===== src/rtl/irq_controller.sv =====
// irq_controller: fixed-priority interrupt controller with masked sticky pending bits; define IRQC_LEVEL_EN for level-sensitive sources
module irq_controller #(
  parameter int N_SRC = 4,
  parameter int ID_W = 3
) (
  input  logic clk,
  input  logic reset,
  input  logic [N_SRC-1:0] src_irq,
  input  logic PCK,
  input  logic eret,
  input  logic wr_en,
  input  logic rd_en,
  input  logic [1:0] addr,
  input  logic [31:0] wr_data,
  output logic [31:0] rd_data,
  output logic IRQ,
  output logic [ID_W-1:0] irq_id
);
  typedef enum logic [1:0] {IDLE, REQ, SVC} state_t;
  state_t state;
  logic [N_SRC-1:0] mask, pend, eligible, sel;
  logic [ID_W-1:0] winner;
  logic take;
  logic [31:0] status, rd_mux;
  logic unused_wr;
  assign unused_wr = ^wr_data[31:N_SRC];
  assign eligible = pend & mask;
  assign sel = N_SRC'(1) << irq_id;
  assign take = state == REQ && !PCK;
  assign status = {state == SVC, state == REQ, {(30-ID_W){1'b0}}, irq_id};
  // lowest set eligible index wins
  always_comb begin
    winner = '0;
    for (int i = N_SRC - 1; i >= 0; i--) winner = eligible[i] ? ID_W'(i) : winner;
  end
  // read mux sees pre-write state so a same-cycle read returns the old value
  always_comb rd_mux = addr == 2'd0 ? 32'(mask) : addr == 2'd1 ? 32'(pend) : addr == 2'd2 ? status : 32'd0;
  // mask register and registered read data
  always_ff @(posedge clk)
    if (reset) begin
      mask <= '0;
      rd_data <= '0;
    end else begin
      if (wr_en && addr == 2'd0) mask <= wr_data[N_SRC-1:0];
      if (rd_en) rd_data <= rd_mux;
    end
`ifdef IRQC_LEVEL_EN
  // pending bits follow the request lines; software and the take cannot clear them
  always_ff @(posedge clk) pend <= reset ? '0 : src_irq;
`else
  logic [N_SRC-1:0] prev, clr;
  assign clr = (wr_en && addr == 2'd1 ? wr_data[N_SRC-1:0] : '0) | (take ? sel : '0);
  // sticky pending bits: a new rising edge beats any clear landing on the same edge
  always_ff @(posedge clk)
    if (reset) begin
      pend <= '0;
      prev <= '0;
    end else begin
      pend <= (pend & ~clr) | (src_irq & ~prev);
      prev <= src_irq;
    end
`endif
  // one interrupt in flight: request, taken in user mode, serviced until eret
  always_ff @(posedge clk)
    if (reset) begin
      state <= IDLE;
      IRQ <= 1'b0;
      irq_id <= '0;
    end else
      case (state)
        IDLE:
          if (|eligible) begin
            state <= REQ;
            IRQ <= 1'b1;
            irq_id <= winner;
          end
        REQ:
          if (!PCK) begin
            state <= SVC;
            IRQ <= 1'b0;
          end else if (~|(eligible & sel)) begin
            state <= IDLE;
            IRQ <= 1'b0;
          end
        SVC: if (eret) state <= IDLE;
        default: begin
          state <= IDLE;
          IRQ <= 1'b0;
        end
      endcase
endmodule


===== config.mk =====
export PLATFORM = asap7
export DESIGN_NAME = irq_controller
export DESIGN_NICKNAME = d
export VERILOG_FILES = /design/src/rtl/irq_controller.sv
export SDC_FILE = /design/constraint.sdc
export NUM_CORES = 1
export LEC_CHECK = 0
export ABC_AREA = 1
export BUFFER_PORTS_ARGS = -buffer_cell BUFx2_ASAP7_75t_R
export CAP_MARGIN = 20
export CELL_PAD_IN_SITES_DETAIL_PLACEMENT = 0
export CELL_PAD_IN_SITES_GLOBAL_PLACEMENT = 1
export CORE_UTILIZATION = 37
export CORNER = TC
export CTS_BUF_LIST = BUFx8_ASAP7_75t_R
export DETAILED_ROUTE_END_ITERATION = 7
export PLACE_DENSITY = 0.94
export SYNTH_ARGS = -nofsm -noshare
export SYNTH_HDL_FRONTEND = slang
export SYNTH_SLANG_ARGS = --single-unit

===== constraint.sdc =====
# times in ps, capacitances in fF
create_clock -name clk -period 415 [get_ports clk]
set_input_delay 124.5 -clock clk [delete_from_list [all_inputs] [get_ports clk]]
set_output_delay 124.5 -clock clk [all_outputs]
set_load 2 [all_outputs]

# Word-level counts from Yosys, hierarchy flattened
# Index checks and enable logic that the tools add are counted.
# word_totals
output_inout_bits,36
register_bits,50
wordCells,53
input_bits,44
# classes
n_shift,1
n_reduce_logical,11
bitwise_logic,9
n_mux,18
n_eq_ne,7
# op_table
op,n
$mux W32,3
$and A4 B4 Y4,4
$mux W2,8
$mux W4,2
$not A4 Y4,2
$or A4 B4 Y4,2
$reduce_or A4 Y1,2
$pmux W2 S3,1
$reduce_and A3 Y1,2
$eq A2 B1 Y1 const B,2
$eq A2 B2 Y1 const B,2
$logic_not A2 Y1,2
$ne A2 B2 Y1 const B,2
$shl A1 B3 Y4 const A,1
$logic_and A1 B1 Y1,3
$mux W1,3
$ne A3 B3 Y1 const B,1
$pmux W1 S3,1
$reduce_and A2 Y1,1
$logic_not A1 Y1,1
$not A1 Y1,1

# Longest topological paths before layout
# Gate-level depths: netlist (run 1).
# depth
ltp_word,7
ltp_mapped,6
depth_no_buf,6

# Worst setup path before layout (run 1)
# No wires, ideal clock.
# synth_timing
path_kind,in2reg
start,in reset
end,reg rd_data[2]
required_ps,396.5
arrival_time_ps,227.3
cell_stages,5
setup_slack_ps,169.2
n_path_buf,2
setup_time_ps,18.5
path_cell_list,BUFx4f INVx3 BUFx3 OA21x2 OA21x2
# synth_rtl
element,line_no,rtl
from (decl),7,"input logic reset,"
to (signal assigned),45,if (rd_en) rd_data <= rd_mux;
to (decl),15,"output logic [31:0] rd_data,"

# Worst setup path after layout (run 1)
# layout_timing
start,reg irq_id[0]
end,out irq_id[0]
# layout_rtl
element,line_no,rtl
from (decl),17,output logic [ID_W-1:0] irq_id
from (signal assigned),75,irq_id <= winner;
# No word-level cell between the ends.

==> run_results.csv, run 1 <==
group,metric,value,unit
outcome,outcome,"complete, no violations",
route,vias_per_cell,5.386,
clock_tree,cts_tree,"built",
final_layout,n_fill_cell,287,
sta,max_slew.worst_pin.slew,70.49,ps
place,gp_congestion,0.4821,
sta,fin_crit_sh,69.85,%
clock_tree,post_cts_resized,0,
worst_hold_path,hold_depth,1,
critical_path,crit_path_max_incr_delay,75,ps
grt,grt_pass1_vias,1306,
final_layout,drive_above_1_share,37.04,%
clock_tree,htreeDepth,1,
die,core,50.04,um^2
critical_path,path_cells,"INVx2, BUFx2",
synth,syn_inst,164,
sta,max_slew_margin,77.97,%
sta,rsz0062_at_grt,"no",
grt,grt_start_max_net_pins,16,
critical_path,end_kind,"output port",
die,die_y,9.182,um
final_layout,antenna_cells,0,
critical_path,rr_worst_depth,5,
die,rows,26,
clock_tree,root_buffer,"BUFx8",
final_layout,fin_util,43.76,%
die,num_io_pins,80,
synth,ys_seq_area_share,35.14,%
place,dp_hpwl,263.2,um
power_and_ir_drop,vdd_drop_max,0.001684,V
sta,min_period,289.9,ps
sta,setup_viol,0,
final_layout,layout_common_cells,"27 x TIELOx1, 24 x BUFx2, 23 x DFFHQNx1, 22 x INVx1, 16 x OA21x2",
synth,syn_area,19.09,um^2
route,dr.pass1.iters,2,
route,drt_iter0_drc,10,
grt,track_usage,5.096,%
critical_path,crit_path_top_delay_cell,"DFFHQNx1",
sta,fmax,3450,MHz
place,port_buffers,24,
sta,finalHoldViolCount,0,
clock_tree,postCtsSetupBuffers,0,
synth,synth_cell_types,26,
grt,overflow,0,
critical_path,worst_ep_required_time,291,ps
route,wl_m2,134,um
critical_path,critPathArrivalTime,165,ps
power_and_ir_drop,power_leakage,17.32,nW
route,wl_m4,27,um
die,start_util,38.14,%
critical_path,path_class,"flip-flop to output port",
route,wl_per_cell,1.378,um
die,dieArea,84.31,um^2
grt,grt_first_pass_wirelength,543,um
clock_tree,cts_inserted_buffers,3,
clock_tree,cts_hold_buffers,0,
place,place_area,21.32,um^2
power_and_ir_drop,p_per_area,6855,nW/um^2
sta,final.setup_skew,2.226,ps
critical_path,worstPathMaxFanout,6,
die,die_w,9.182,um
final_layout,mostFrequentLayoutCell,"TIELOx1",
worst_hold_path,hold_class,"flip-flop to flip-flop",
route,wl_m3,147,um
route,route.detailed.drc,0,
sta,slew_viol_final,0,
clock_tree,clkLatencyLatePin,46,ps
sta,final.setup.tns,0,ps
critical_path,worstSetupStartpointType,"flip-flop",
clock_tree,clkTransAtPathRegs,18,ps
route,antenna_left,0,
final_layout,stdcell_area,21.90,um^2
flow_run,max_cap_viol_count,0,
critical_path,r2r_slack,219,ps
synth,synth_seq_cells,23,
final_layout,syn2layout_area_growth,14.75,%
sta,whs,53.01,ps
clock_tree,clock_path_buffers,2,
synth,ys_warn_count,1,
synth,postSynthAreaPerCell,0.1164,um^2
route,via_count,1298,
clock_tree,numClockSinks,23,
route,wirelength,332,um
final_layout,nets,234,
-- cell type report --
type / instances / area, um^2 / area share (%)
timing repair buffer: 24 / 1.750 / 7.989
clock buffer: 3 / 0.5249 / 2.397
tap: 52 / 1.516 / 6.924
multi-input combinational: 82 / 8.763 / 40.01
tie: 27 / 1.181 / 5.393
sequential: 23 / 6.707 / 30.63
inverter: 29 / 1.400 / 6.391
clock inverter: 1 / 0.05832 / 0.2663
-- critical path, delay by kind of cell (launching register included) --
family   cells  cell delay (ps)
flops        1               75
buf+inv      2               43
-- kinds of logic after synthesis --
family	count (synthesis)	synth area share, %
AND/OR/NAND/NOR	44	22.77
flip-flops	23	35.14
AO/OA/AOI/OAI	38	23.15
other	1	0.2292
buffers and inverters	58	18.72
-- synthesized netlist by cell type, drive strengths merged --
master,instances,area [um^2]
INV,29,1.400
AND3,2,0.1750
AO21,3,0.2770
AO32,4,0.4666
NOR2,15,1.720
AOI221,2,0.4082
OAI21,1,0.1166
AOI22,2,0.2916
OA211,4,0.4666
OA21,16,1.633
OAI22,2,0.2916
AND4,2,0.2041
DFFHQN,23,6.707
AOI21,4,0.4666
OR3,8,0.6998
BUF,29,2.172
AND2,6,0.5249
TIELO,1,0.04374
NAND2,11,1.021
-- metal layers --
layer | track usage [%] | vias up | share of wire, %
M2 | 10.36 | 670 | 40
M6 | 0 | 0 | 0
M7 | 0 | - | 0
M5 | 2.703 | 0 | 6.6
M3 | 9.455 | 69 | 44
M4 | 2.443 | 32 | 8.1
M1 | - | 527 | -
-- sequential cells by signal (all words and copies together) (netlist names) --
register / flops
rd_data: 6
mask: 4
pend: 4
prev: 4
irq_id: 2
state: 2
IRQ: 1
-- final timing paths --
path                                 from   endpoint
worst max-delay path            irq_id[0]  irq_id[0]
worst min-delay path              prev[3]    pend[3]
worst max register to register    pend[2]  irq_id[0]
worst min register to register    prev[3]    pend[3]
-- where the power goes --
| group | total (mW) | switching [mW] | internal [mW] |
|---|---|---|---|
| logic | 0.0281 | 0.0164 | 0.0117 |
| registers | 0.0755 | 0.00472 | 0.0707 |
| clock network | 0.0465 | 0.0212 | 0.0253 |
| total | 0.150 | 0.0423 | 0.108 |
-- per-stage QoR --
step	power [mW]	worst slack (ps)	std cells
2_1_floorplan	0.1036	169.2	190
3_3_place_gp	0.1055	143.9	237
3_5_place_dp	0.1056	142.7	237
4_1_cts	0.1510	125.1	241
5_1_grt	0.1548	121.0	241
6_report	0.1501	125.1	241
Note: power is estimated with default switching activity, not from simulation.
==> run 2: changes to the inputs <==
==> config.mk (replaced) <==
export PLATFORM = asap7
export DESIGN_NAME = irq_controller
export DESIGN_NICKNAME = d
export VERILOG_FILES = /design/src/rtl/irq_controller.sv
export SDC_FILE = /design/constraint.sdc
export NUM_CORES = 1
export LEC_CHECK = 0
export ABC_AREA = 0
export BUFFER_PORTS_ARGS = -buffer_cell BUFx2_ASAP7_75t_R
export CAP_MARGIN = 20
export CELL_PAD_IN_SITES_DETAIL_PLACEMENT = 0
export CELL_PAD_IN_SITES_GLOBAL_PLACEMENT = 1
export CORE_UTILIZATION = 34
export CORNER = TC
export CTS_BUF_LIST = BUFx8_ASAP7_75t_R
export DETAILED_ROUTE_END_ITERATION = 7
export PLACE_DENSITY = 0.9
export SYNTH_ARGS = -nofsm -noshare
export SYNTH_HDL_FRONTEND = slang
export SYNTH_SLANG_ARGS = --single-unit
==> constraint.sdc (replaced) <==
# times in ps, capacitances in fF
create_clock -name clk -period 290 [get_ports clk]
set_input_delay 87 -clock clk [delete_from_list [all_inputs] [get_ports clk]]
set_output_delay 87 -clock clk [all_outputs]
set_load 2 [all_outputs]
==> run 2 against run 1 <==
Effect of this change:
- critical path depth unchanged
- sequential power grew 42%
- combinational power grew 30%
- cell count fell by 5.8%
- worst hold slack improved by 3.6 ps
- non-clock buffer count is the same
- final area fell by 5.9%
- area after synthesis fell by 5.3%
- sequential share of layout area grew 1.9 points
- critical endpoint unchanged
- largest cell class unchanged
- highest routed layer unchanged
==> run_results.csv, run 2 <==
group,metric,value,unit
outcome,outcome,"complete, no violations",
critical_path,critPathArrivalTime,175,ps
die,dieArea,86.29,um^2
route,dr.pass1.iters,4,
synth,ys_warn_count,1,
sta,max_slew_margin,61.77,%
clock_tree,clkTransAtPathRegs,17,ps
final_layout,syn2layout_area_growth,14.04,%
synth,syn_inst,154,
synth,synth_area_leaders,"DFFHQNx1 37%, BUFx2 13%, OA211x2 8.4%",
die,rows,26,
die,start_util,35.56,%
die,die_w,9.289,um
critical_path,r2r_start,"irq_id[0]",
sta,fmax,3816,MHz
final_layout,largest_register_ff_count,6,
grt,track_usage,4.697,%
synth,async_reset_ff_share,0,%
final_layout,regMostFlops,"rd_data",
route,vias_per_cell,5.586,
final_layout,multi_input_area,7.844,um^2
clock_tree,numClockSinks,23,
synth,synth_most_common_cell,"BUFx2",
synth,netlist_top_cells_count,"32 x BUFx2, 23 x DFFHQNx1, 20 x INVx1",
final_layout,nets,220,
synth,ys_seq_area_share,37.13,%
clock_tree,cts_inserted_buffers,3,
power_and_ir_drop,p_per_area,10310,nW/um^2
sta,slew_viol_final,0,
sta,fin_crit_sh,90.37,%
power_and_ir_drop,p_comb_share,17.1,%
sta,min_period,262.1,ps
grt,grt_pass1_vias,1214,
critical_path,reg2reg_to,"IRQ",
critical_path,end_kind,"output port",
sta,final.setup_skew,1.666,ps
synth,synth-simple-area-share,18.81,%
grt,grt_first_pass_wirelength,524,um
synth,synth_compound_area_share,24.62,%
power_and_ir_drop,p_sw,58.40,uW
route,via_count,1268,
route,wl_m3,136,um
sta,final.setup.tns,0,ps
route,antenna_left,0,
critical_path,rr_worst_depth,4,
place,place_area,19.99,um^2
synth,synthFlopType,"DFFHQNx1",
critical_path,worstSetupStartpointType,"flip-flop",
die,num_io_pins,80,
synth,synth_adder_area_share,0,%
synth,synth_seq_cells,23,
grt,grt_start_max_net_pins,21,
critical_path,worstPathMaxFanout,6,
place,place_ws,29.87,ps
synth,syn_area,18.07,um^2
route,wirelength,322,um
final_layout,seq_area,6.707,um^2
flow_run,max_cap_viol_count,0,
synth,synth.top_cell.area_share,37.13,%
place,port_buffers,24,
critical_path,worst_ep_required_time,203,ps
sta,setup_ws,27.93,ps
route,route.detailed.drc,0,
route,wl_m4,37,um
power_and_ir_drop,power_leakage,15.95,nW
worst_hold_path,hold-path-endpoint,"pend[0]",
power_and_ir_drop,pwr-share-clk,32.5,%
route,drt_iter0_drc,41,
critical_path,r2r_slack,78,ps
final_layout,antenna_cells,0,
clock_tree,post_cts_resized,0,
critical_path,path_class,"flip-flop to output port",
sta,rsz0062_at_grt,"no",
route,wl_m2,131,um
clock_tree,htreeDepth,1,
power_and_ir_drop,netSwitchingFraction,27.49,%
worst_hold_path,hp-start,"prev[0]",
sta,max_slew.worst_pin.slew,122.3,ps
synth,postSynthAreaPerCell,0.1173,um^2
final_layout,stdcell_area,20.60,um^2
sta,setup_viol,0,
power_and_ir_drop,p_int,154.0,uW
worst_hold_path,hold_class,"flip-flop to flip-flop",
synth,synth_comb_area_leader,"compound AO/OA/AOI/OAI gates",
clock_tree,cts_hold_buffers,0,
final_layout,n_fill_cell,304,
synth,synthXorXnorAreaFrac,0,%
final_layout,layout_common_cells,"27 x TIELOx1, 24 x BUFx2, 23 x DFFHQNx1, 20 x INVx1",
place,dp_hpwl,261.9,um
die,die_y,9.289,um
clock_tree,cts_tree,"built",
synth,synth_cell_types,22,
power_and_ir_drop,sequentialPowerShare,50.4,%
power_and_ir_drop,vdd_drop_max,0.002543,V
clock_tree,clock_path_buffers,2,
route,top_layer,"M5",
clock_tree,postCtsSetupBuffers,0,
worst_hold_path,hold_depth,1,
clock_tree,clkLatencyLatePin,46,ps
clock_tree,root_buffer,"BUFx8",
final_layout,drive_above_1_share,32.57,%
route,wl_per_cell,1.419,um
grt,overflow,0,
synth,synth_largest_area_cell,"DFFHQNx1",
die,core,50.80,um^2
sta,finalHoldViolCount,0,
power_and_ir_drop,p_total,212.4,uW
place,gp_congestion,0.4874,
final_layout,mostFrequentLayoutCell,"TIELOx1",
-- run 2: cells by family (layout without fill, tap and decap cells) --
logic type             after synthesis  count (layout)
buffers and inverters               55              50
and+or+nand+nor                     38              38
DFF                                 23              23
other                                1              27
AOI/OAI and AO/OA                   37              37
-- run 2: layout make-up --
cell class	instances	share of cell area [%]
sequential	23	32.55
multi-input combinational	75	38.08
timing repair buffer	24	8.493
inverter	22	4.812
clock buffer	3	2.548
clock inverter	1	0.4246
tap	52	7.360
tie	27	5.732
-- run 2: worst max-delay path by stage --
stage | from | to | slack [ps] | cells after the start
floorplan | reset | rd_data[3] | 69 | 5
global route | irq_id[0] | irq_id[0] | 21 | 2
CTS | irq_id[0] | irq_id[0] | 29 | 2
global placement | reset | rd_data[3] | 30 | 4
finish | irq_id[0] | irq_id[0] | 28 | 2
detailed placement | reset | rd_data[3] | 30 | 4
-- run 2: critical path, stage by stage (launching register included) --
cell and delay, ps:
DFFHQNx1 76, INVx2 24, BUFx2 28
-- run 2: per-layer routing --
metal | vias to the layer above | GRT usage [%]
M3 | 96 | 8.324
M1 | 511 | -
M7 | - | 0
M5 | 0 | 1.566
M4 | 27 | 2.860
M6 | 0 | 0
M2 | 634 | 10.34
-- run 2: through the flow --
step / hold slack (ps) / instances / util, %
6_report: 56.65 / 227 / 40.56
5_1_grt: 58.60 / 227 / 40.56
4_1_cts: 56.92 / 227 / 40.56
3_5_place_dp: 56.91 / 223 / 39.35
3_3_place_gp: 56.27 / 223 / 39.35
2_1_floorplan: 56.19 / 180 / -
-- run 2: power by group through the flow --
stage / Combinational (mW) / Clock, mW / Sequential [mW]
floorplan: 0.0351 / 0 / 0.109
global placement: 0.0360 / 0 / 0.110
detailed placement: 0.0362 / 0 / 0.110
CTS: 0.0363 / 0.0695 / 0.107
global route: 0.0387 / 0.0722 / 0.107
finish: 0.0364 / 0.0690 / 0.107
